`src/rtl/bus8085_mem_responder.sv`:
```
// Bus-slave for an 8085-style CPU bus: memory array plus small I/O register file,
// programmable READY wait states, preload port and sticky protocol-error flag.
module bus8085_mem_responder #(
  parameter int MEM_DEPTH   = 256,
  parameter int IO_PORTS    = 4,
  parameter int WAIT_STATES = 1
) (
  input  logic       clk,
  input  logic       rst,
  input  logic       ALE,
  input  logic       S1,
  input  logic       S0,
  input  logic       IOMn,
  input  logic       RDn,
  input  logic       WRn,
  input  logic [7:0] ADD,
  input  logic [7:0] DATA_IN,
  output logic [7:0] DATA_OUT,
  output logic       DATA_OE,
  output logic       READY,
  output logic       io_wr_stb,
  output logic [7:0] io_wr_addr,
  output logic [7:0] io_wr_data,
  input  logic       ld_en,
  input  logic [7:0] ld_addr,
  input  logic [7:0] ld_data,
  output logic       bus_err,
  output logic [2:0] state
);

  localparam int AW = (MEM_DEPTH > 1) ? $clog2(MEM_DEPTH) : 1;
  localparam int IW = (IO_PORTS > 1) ? $clog2(IO_PORTS) : 1;
  localparam int unsigned MD  = MEM_DEPTH;
  localparam int unsigned NIO = IO_PORTS;
  localparam logic [2:0]  WS  = 3'(WAIT_STATES);

  typedef enum logic [2:0] {
    ST_IDLE  = 3'd0,
    ST_LATCH = 3'd1,
    ST_WAIT  = 3'd2,
    ST_READ  = 3'd3,
    ST_WRITE = 3'd4,
    ST_DONE  = 3'd5
  } state_e;

  state_e      state_q, state_d;
  logic [2:0]  cnt_q, cnt_d;
  logic [7:0]  addr_q, addr_d;
  logic [1:0]  stat_q, stat_d;
  logic        iom_q, iom_d;
  logic [7:0]  data_out_q, data_out_d;
  logic        data_oe_q, data_oe_d;
  logic        stb_q, stb_d;
  logic [7:0]  wr_addr_q, wr_addr_d;
  logic [7:0]  wr_data_q, wr_data_d;
  logic        err_q, err_d;
  logic [7:0]  io_q [IO_PORTS];
  logic [7:0]  io_d [IO_PORTS];
  logic [7:0]  mem_q [MEM_DEPTH];

  logic          mem_we;
  logic [AW-1:0] mem_waddr;
  logic [7:0]    mem_wdata;
  logic [AW-1:0] bus_midx, ld_midx;
  logic [IW-1:0] io_idx;
  logic          io_hit;
  logic [7:0]    rd_val;

  always_comb begin
    bus_midx = AW'(32'(addr_q) % MD);
    ld_midx  = AW'(32'(ld_addr) % MD);
    io_idx   = IW'(addr_q);
    io_hit   = (32'(addr_q) < NIO);
    if (!iom_q)      rd_val = mem_q[bus_midx];
    else if (io_hit) rd_val = io_q[io_idx];
    else             rd_val = 8'hFF;
  end

  always_ff @(posedge clk) begin
    if (!rst) begin
      state_q    <= ST_IDLE;
      cnt_q      <= '0;
      addr_q     <= '0;
      stat_q     <= '0;
      iom_q      <= 1'b0;
      data_out_q <= '0;
      data_oe_q  <= 1'b0;
      stb_q      <= 1'b0;
      wr_addr_q  <= '0;
      wr_data_q  <= '0;
      err_q      <= 1'b0;
      io_q       <= '{default: '0};
    end else begin
      state_q    <= state_d;
      cnt_q      <= cnt_d;
      addr_q     <= addr_d;
      stat_q     <= stat_d;
      iom_q      <= iom_d;
      data_out_q <= data_out_d;
      data_oe_q  <= data_oe_d;
      stb_q      <= stb_d;
      wr_addr_q  <= wr_addr_d;
      wr_data_q  <= wr_data_d;
      err_q      <= err_d;
      io_q       <= io_d;
    end
  end

  // Memory is deliberately outside reset; gating with rst makes a reset abort any pending write.
  always_ff @(posedge clk) begin
    if (rst && mem_we) mem_q[mem_waddr] <= mem_wdata;
  end

  always_comb begin
    state_d    = state_q;
    cnt_d      = cnt_q;
    addr_d     = addr_q;
    stat_d     = stat_q;
    iom_d      = iom_q;
    data_out_d = data_out_q;
    data_oe_d  = data_oe_q;
    stb_d      = 1'b0;
    wr_addr_d  = wr_addr_q;
    wr_data_d  = wr_data_q;
    err_d      = err_q;
    io_d       = io_q;
    mem_we     = 1'b0;
    mem_waddr  = ld_midx;
    mem_wdata  = ld_data;
    if (ALE) begin
      // Any ALE restarts the cycle, including from the middle of another one.
      addr_d    = ADD;
      stat_d    = {S1, S0};
      iom_d     = IOMn;
      cnt_d     = WS;
      data_oe_d = 1'b0;
      state_d   = ST_LATCH;
    end else begin
      unique case (state_q)
        ST_IDLE: mem_we = ld_en;
        ST_LATCH, ST_WAIT: begin
          if (stat_q == 2'b00)  state_d = ST_IDLE;
          else if (cnt_q == '0) state_d = stat_q[1] ? ST_READ : ST_WRITE;
          else begin
            cnt_d   = cnt_q - 3'd1;
            state_d = ST_WAIT;
          end
        end
        ST_READ: begin
          if (!WRn) begin
            err_d     = 1'b1;
            data_oe_d = 1'b0;
            state_d   = ST_IDLE;
          end else if (!data_oe_q) begin
            if (!RDn) begin
              data_out_d = rd_val;
              data_oe_d  = 1'b1;
            end
          end else if (RDn) begin
            data_oe_d = 1'b0;
            state_d   = ST_IDLE;
          end
        end
        ST_WRITE: begin
          if (!RDn) begin
            err_d   = 1'b1;
            state_d = ST_IDLE;
          end else if (!WRn) begin
            state_d = ST_DONE;
            if (!iom_q) begin
              mem_we    = 1'b1;
              mem_waddr = bus_midx;
              mem_wdata = DATA_IN;
            end else if (io_hit) begin
              io_d[io_idx] = DATA_IN;
              stb_d        = 1'b1;
              wr_addr_d    = addr_q;
              wr_data_d    = DATA_IN;
            end
          end
        end
        ST_DONE: begin
          if (!RDn) begin
            err_d   = 1'b1;
            state_d = ST_IDLE;
          end else if (WRn) begin
            state_d = ST_IDLE;
          end
        end
        default: state_d = ST_IDLE;
      endcase
    end
  end

  always_comb begin
    READY = 1'b1;
    if ((state_q == ST_LATCH || state_q == ST_WAIT) && stat_q != 2'b00 && cnt_q != '0)
      READY = 1'b0;
    DATA_OUT   = data_out_q;
    DATA_OE    = data_oe_q;
    io_wr_stb  = stb_q;
    io_wr_addr = wr_addr_q;
    io_wr_data = wr_data_q;
    bus_err    = err_q;
    state      = state_q;
  end

endmodule

```
`config.mk`:
```
export PLATFORM = asap7
export DESIGN_NAME = bus8085_mem_responder
export DESIGN_NICKNAME = d
export VERILOG_FILES = /design/src/rtl/bus8085_mem_responder.sv
export SDC_FILE = /design/constraint.sdc
export NUM_CORES = 2
export LEC_CHECK = 0
export ABC_AREA = 1
export BUFFER_PORTS_ARGS = -buffer_cell BUFx3_ASAP7_75t_R
export CAP_MARGIN = 20
export CORE_MARGIN = 1
export CORE_UTILIZATION = 43
export CORNER = BC
export CTS_BUF_LIST = BUFx4_ASAP7_75t_R BUFx8_ASAP7_75t_R
export DETAILED_ROUTE_END_ITERATION = 8
export PLACE_DENSITY = 0.62
export SLEW_MARGIN = 20
export SYNTH_ARGS = -nofsm -noshare
export SYNTH_HDL_FRONTEND = slang
export SYNTH_SLANG_ARGS = --single-unit
```
`constraint.sdc`:
```
# times in ps, capacitances in fF
create_clock -name clk -period 380 [get_ports clk]
set_clock_uncertainty 15 [all_clocks]
set_input_delay 95 -clock clk [delete_from_list [all_inputs] [get_ports clk]]
set_output_delay 95 -clock clk [all_outputs]
set_load 2 [all_outputs]
```
Yosys cells after proc, flatten, opt, wreduce, memory -nomap -nowiden
Memory sizes are Yosys's and may differ from the RTL's. A register that Yosys moved wholly into a read port is not among the register bits.
Index checks and enable logic that the tools add are counted.
{ "word_totals": {"register_bits": 76, "word_cells": 124, "ramBits": 2048, "output_inout_bits": 31, "n_memories": 1} }
{ "op_classes": {"n_eq_ne": 18, "magnitude_cmp": 3, "n_mux": 50, "addsub": 1, "n_reduce_logical": 23, "bitwise_logic": 11} }
{ "mem_list": {"columns": ["name", "words", "width", "rd", "rd_ports_with_merged_regs", "wr", "line_no", "rtl"], "rows": [
  ["mem_q", 256, 8, 1, 1, 1, "59", "logic [7:0] mem_q [MEM_DEPTH];"]
]} }
{ "op_table": {"columns": ["op", "n"], "rows": [
  ["8-bit two-way mux", 17],
  ["32-bit bitwise mux", 1],
  ["3-bit two-way mux", 10],
  ["1-bit two-way mux", 17],
  ["8-bit binary-select mux with 2-bit select", 1],
  ["8-bit demux with 2-bit select", 1],
  ["4-bit != test (second input constant)", 4],
  ["3-bit case mux with 5 select lines", 1],
  ["5-bit AND reduction", 3],
  ["3-bit != test (second input constant)", 4],
  ["2-bit != test (second input constant)", 5],
  ["1-bit inverter", 10],
  ["8-bit by 3-bit less-than comparator with 1-bit output (second input constant)", 1],
  ["3-bit by 2-bit == test with 1-bit output (second input constant)", 2],
  ["3-bit == test (second input constant)", 2],
  ["3-bit zero test", 2],
  ["3-bit AND reduction", 2],
  ["6-bit AND reduction", 1],
  ["2-bit nonzero test", 3],
  ["2-bit OR reduction", 3],
  ["6-bit OR reduction", 1],
  ["1-bit logical AND", 4],
  ["1-bit case mux with 2 select lines", 2],
  ["4-bit AND reduction", 1],
  ["other kinds (8)", 8]
]} }

Longest topological paths before layout
{ "depth": {"ltp_word": 8, "mapped_depth": 17, "ltp_nobuf": 14} }

Worst setup path after synthesis
Ideal clock, no wire load.
{ "synth_timing": {"kind": "input port to flip-flop", "start": "in RDn", "end": "mem mem_q[119][2]", "arrival_ps": 337.9, "setup_time_ps": 14.1, "setup_slack_ps": 13.0, "required_time_ps": 350.9, "cell_stages": 15, "n_path_buf": 4, "path_cell_list": "AND3x4 AND3x1 BUFx6f NAND2x2 BUFx6f OAI21x1 INVx2 AND2x4 NAND2x2 INVx3 BUFx6f NAND2x1 BUFx3 NAND2x1 OAI21x1"} }
{ "synth_via": {"elab_chain_len": 6} }
{ "synth_lines": {"columns": ["item", "line_no", "rtl"], "rows": [
  ["start: declaration", "14", "input logic RDn,"],
  ["1-bit two-way mux", "165", "if (!RDn) begin"],
  ["1-bit case mux with 2 select lines", "139", "unique case (state_q)"],
  ["1-bit two-way mux", "130", "if (ALE) begin"],
  ["1-bit logical AND", "111", "if (rst && mem_we) mem_q[mem_waddr] <= mem_wdata;"],
  ["1-bit two-way mux", "111", null],
  ["1-bit two-way mux (implied by the code)", "111", null],
  ["end: declaration", "59", null]
]} }
Several ways; a longest one is shown, not always the timed one.

==> report_table.html <==
<table>
<tr><th>Metric</th><th>Value</th></tr>
<tr><th colspan="2">Floorplanning</th></tr>
<tr><td>Die span in y</td><td>64.42 um</td></tr>
<tr><td>Number of cell rows</td><td>230</td></tr>
<tr><td>Core Footprint</td><td>3873 um2</td></tr>
<tr><td>Full die area</td><td>4150 um2</td></tr>
<tr><td>Effective utilization at floorplan</td><td>43.25%</td></tr>
<tr><td>Number of I/O pins</td><td>72</td></tr>
<tr><td>Width of the die</td><td>64.42 um</td></tr>
<tr><th colspan="2">STA</th></tr>
<tr><td>Max-slew violations</td><td>0</td></tr>
<tr><td>Final hold vios</td><td>0</td></tr>
<tr><td>Transition time at the pin with the least slew margin</td><td>208.3 ps</td></tr>
<tr><td>Worst path setup slack after routing</td><td>-7.710 ps</td></tr>
<tr><td>Worst slack on hold paths</td><td>22.45 ps</td></tr>
<tr><td>RSZ-0062 raised after global routing</td><td>true</td></tr>
<tr><td>Worst slew margin relative to its limit</td><td>34.89%</td></tr>
<tr><td>Final Critical Period</td><td>387.7 ps</td></tr>
<tr><td>F_max</td><td>2579 MHz</td></tr>
<tr><td>Final setup violation count</td><td>1</td></tr>
<tr><td>Period utilisation layout</td><td>102.0%</td></tr>
<tr><th colspan="2">Placed design</th></tr>
<tr><td>Count of buffers inserted at the top-level ports</td><td>71</td></tr>
<tr><td>Dpl ws</td><td>-23.23 ps</td></tr>
<tr><td>Final weighted congestion of routability-driven global placement</td><td>0.6066</td></tr>
<tr><td>DPL Wire Length</td><td>33,530 um</td></tr>
<tr><th colspan="2">Critical path</th></tr>
<tr><td>Worst setup EP type</td><td>register</td></tr>
<tr><td>Arrival time of data at the critical path endpoint</td><td>469 ps</td></tr>
<tr><td>Critical-path cell with the highest stage delay</td><td>DFFHQNx3</td></tr>
<tr><td>Largest stage delay on the critical path</td><td>63 ps</td></tr>
<tr><td>Cell-by-cell listing of the critical path</td><td>INVx3 &gt; BUFx6f &gt; BUFx6f &gt; OA21x2 &gt; OA21x2 &gt; NOR2x1 &gt; NOR2x1 &gt; NOR2x1 &gt; OAI21x1 &gt; NOR2x1 &gt; OAI21x1 &gt; NAND2x1 &gt; OAI21x1 &gt; AOI21x1</td></tr>
<tr><td>Maximum fanout along the worst path</td><td>35</td></tr>
<tr><td>Req. time, crit path</td><td>461 ps</td></tr>
<tr><td>Crit Path Category</td><td>reg2reg</td></tr>
<tr><td>Critical Path Most Common Cell</td><td>NOR2x1</td></tr>
<tr><td>Depth of the worst register-to-register path</td><td>14</td></tr>
<tr><td>Kind of launch point of the worst setup path</td><td>register</td></tr>
<tr><th colspan="2">Synthesis</th></tr>
<tr><td>Synthesized instance count</td><td>13.24k</td></tr>
<tr><td>Portion of the post-synthesis area used by sequential elements</td><td>37.11%</td></tr>
<tr><td>Warnings, synthesis</td><td>1</td></tr>
<tr><td>Synth Area per Inst</td><td>0.1265 um2</td></tr>
<tr><td>Fraction of synthesized cell area taken by the top area cell type</td><td>37.11%</td></tr>
<tr><td>Number of unique standard cell types used by synthesis</td><td>38</td></tr>
<tr><td>Post-Syn Nets</td><td>13.29k</td></tr>
<tr><td>Dominant cell by count in the synthesized netlist</td><td>OAI21x1</td></tr>
<tr><td>Top area cells in the synthesized netlist</td><td>DFFHQNx1, OAI21x1, AO21x1</td></tr>
<tr><td>Cell accounting for the most synthesized area</td><td>DFFHQNx1</td></tr>
<tr><td>Post-synth design cell area</td><td>1675 um2</td></tr>
<tr><td>Most frequent cells after synthesis</td><td>OAI21x1, DFFHQNx1, INVx1</td></tr>
<tr><td>Synthesis-stage register bit count</td><td>2,132</td></tr>
<tr><td>Leading register cell type out of synthesis</td><td>DFFHQNx1</td></tr>
<tr><td>Async SR Flop Fraction</td><td>0%</td></tr>
<tr><th colspan="2">Outcome</th></tr>
<tr><td>Violations in the final reports</td><td>negative setup slack</td></tr>
<tr><td>Status</td><td>finished with violations</td></tr>
<tr><th colspan="2">Global routing</th></tr>
<tr><td>Pin count of the biggest net entering global routing</td><td>60</td></tr>
<tr><td>Remaining global-route overflow</td><td>0</td></tr>
<tr><td>Global-route wire length before repair</td><td>67,630 um</td></tr>
<tr><td>Number of global-route vias before repair</td><td>108.8k</td></tr>
<tr><td>Global-route total usage across every layer</td><td>13.11%</td></tr>
<tr><th colspan="2">Layout</th></tr>
<tr><td>Proportion of layout cells with a drive suffix above 1</td><td>18.19%</td></tr>
<tr><td>Layout fillers</td><td>18.59k</td></tr>
<tr><td>Final core utilization</td><td>47.07%</td></tr>
<tr><td>Ant. Diodes</td><td>0</td></tr>
<tr><td>Area growth from synthesis to final layout</td><td>8.832%</td></tr>
<tr><td>Layout Nets</td><td>13.72k</td></tr>
<tr><th colspan="2">Clock tree</th></tr>
<tr><td>Clk root buf</td><td>BUFx8</td></tr>
<tr><td>Num Clock Sinks</td><td>2,132</td></tr>
<tr><td>H-Tree Depth</td><td>5</td></tr>
<tr><td>CTS tree</td><td>built</td></tr>
<tr><td>Number of buffers added by the clock tree synthesis step</td><td>264</td></tr>
<tr><td>Maximum clock path buffer count</td><td>4</td></tr>
<tr><td>Clock-pin slew on the worst setup and hold paths</td><td>12 ps</td></tr>
<tr><td>Clock latency on the worst-skew pair</td><td>103 ps</td></tr>
<tr><th colspan="2">Drt</th></tr>
<tr><td>Via total after detailed routing</td><td>123.3k</td></tr>
<tr><td>Antenna-violating nets left</td><td>0</td></tr>
<tr><td>Average routed wire per standard cell</td><td>3.215 um</td></tr>
<tr><td>Number of optimization iterations in the first detailed-route pass</td><td>4</td></tr>
<tr><td>Detailed router's first-iteration violation count</td><td>2,032</td></tr>
<tr><td>Average vias per placed instance</td><td>8.477</td></tr>
<tr><td>Total wire length</td><td>46,760 um</td></tr>
<tr><td>Post-detailed-route DRC marker count</td><td>0</td></tr>
<tr><th colspan="2">Power and ir drop</th></tr>
<tr><td>Total power after layout</td><td>19,010 uW</td></tr>
<tr><td>Peak supply drop</td><td>3536 uV</td></tr>
<tr><td>Pleak</td><td>1.242 uW</td></tr>
<tr><td>Power per standard cell area</td><td>10,430 nW/um2</td></tr>
<tr><th colspan="2">Hold path</th></tr>
<tr><td>Hold Crit Start</td><td>ADD[2]</td></tr>
<tr><td>Path type of the worst min-delay path</td><td>in2reg</td></tr>
<tr><td>Worst hold path depth</td><td>4</td></tr>
<tr><th colspan="2">Run</th></tr>
<tr><td>Max-capacitance violation count</td><td>0</td></tr>
</table>
## cells in the final DEF (no fill, tap or decap), types with 2 or more instances in the layout
| cell type | Yosys | routed |
|---|---|---|
| OAI21x1 | 4221 | 4221 |
| DFFHQNx1 | 2132 | 2125 |
| INVx1 | 1758 | 1752 |
| AO21x1 | 1391 | 1390 |
| BUFx3 | 129 | 709 |
| NOR2x1 | 704 | 704 |
| BUFx6f | 24 | 578 |
| NAND2x1 | 512 | 512 |
| AOI21x1 | 403 | 403 |
| OA21x2 | 346 | 346 |
| BUFx8 | 0 | 318 |
| NAND2x2 | 227 | 227 |
| AOI211x1 | 96 | 96 |
| BUFx4 | 9 | 90 |
| AND2x2 | 75 | 74 |
| BUFx2 | 980 | 49 |
| INVx3 | 14 | 33 |
| OAI22x1 | 31 | 31 |
| AND3x1 | 29 | 29 |
| AO221x1 | 24 | 24 |
| OA211x2 | 23 | 23 |
| INVx2 | 15 | 23 |
| INVx4 | 6 | 11 |
| AO22x1 | 11 | 11 |
| AOI22x1 | 9 | 9 |
| AND2x4 | 7 | 8 |
| AOI221x1 | 8 | 8 |
| NOR3x1 | 7 | 7 |
| NOR2x2 | 6 | 6 |
| AND3x4 | 5 | 5 |
| DFFHQNx3 | 0 | 5 |
| BUFx24 | 0 | 5 |
| AND4x1 | 3 | 3 |
| AO32x1 | 3 | 3 |
| INVx6 | 0 | 3 |
| AO21x2 | 1 | 2 |
| NAND3x1 | 2 | 2 |
| DFFHQNx2 | 0 | 2 |
## state kept, by name (all words and copies together), names as in the netlist, named ones only
name / cells
DATA_OE: 1
iom_q: 1
mem_q: 2048
addr_q: 8
io_wr_data: 8
bus_err: 1
cnt_q: 3
io_q: 32
state: 3
io_wr_addr: 8
io_wr_stb: 1
DATA_OUT: 8
stat_q: 2
## layer usage
layer  up-vias  global-route usage, %  share of wire (%)  routed length, um
M7           -                      0                  0                  0
M6           0                      0                  0                  0
M3        7777                  27.08                 49              22960
M5           4                  1.870                2.1                983
M1       44660                      -                  -                  -
M4         685                  3.448                 12               5479
M2       70140                  31.24                 37              17330
## report_power, final
part	total, uW	switching [uW]	internal, uW
Combinational	2700	1750	942
Sequential	8750	69.8	8680
Clock	7570	3230	4340
## cell families (layout without fill, tap and decap cells)
logic type	count (synthesis)	in the layout	synth area share [%]
xor+xnor	1	1	0.009573
buf+inv	2966	3572	10.23
simple gates	1578	1578	9.154
flops	2132	2132	37.11
compound gates	6567	6567	43.50
## critical path, delay by kind of cell, from the launching register on
family                 cells  cell delay, ps
buffers and inverters      3              64
AOI/OAI and AO/OA          6             105
and+or+nand+nor            5              77
DFF                        1              63
## cell type report
class / count / area, um2 / share of cell area [%]
clock inverter: 30 / 2.552 / 0.1399
clock buffer: 407 / 64.65 / 3.546
multi-input combinational: 8146 / 882.3 / 48.39
inverter: 1793 / 79.49 / 4.360
timing repair buffer: 1342 / 152.2 / 8.349
tap: 692 / 20.18 / 1.107
sequential: 2132 / 621.9 / 34.11
## metrics by stage
step	setup TNS [ps]	std cells	instance area, um2
after floorplan	0	13240	1675
after global placement	-17205	14030	1750
after detailed placement	-17506	14030	1750
after CTS	0	14520	1821
after global routing	-1.967	14540	1823
final	-7.710	14540	1823
## timing repair
action                     in CTS  in global routing
hold buffers                   49                  0
gates resized for setup         0                  4
pin swaps                       1                  5
hold endpoints to repair       70                  0
setup endpoints to repair       1                 31
setup buffers                   3                 19
## path summary, 6_finish.rpt
check                        endpoint  slack, ps
min reg2reg   mem_q[224][6]$_DFFE_PP_         27
min                          register         22
max          DATA_OUT[5]$_SDFFE_PN0P_         -8
max reg2reg  DATA_OUT[5]$_SDFFE_PN0P_         -8
(Power assumes the default switching activity.)
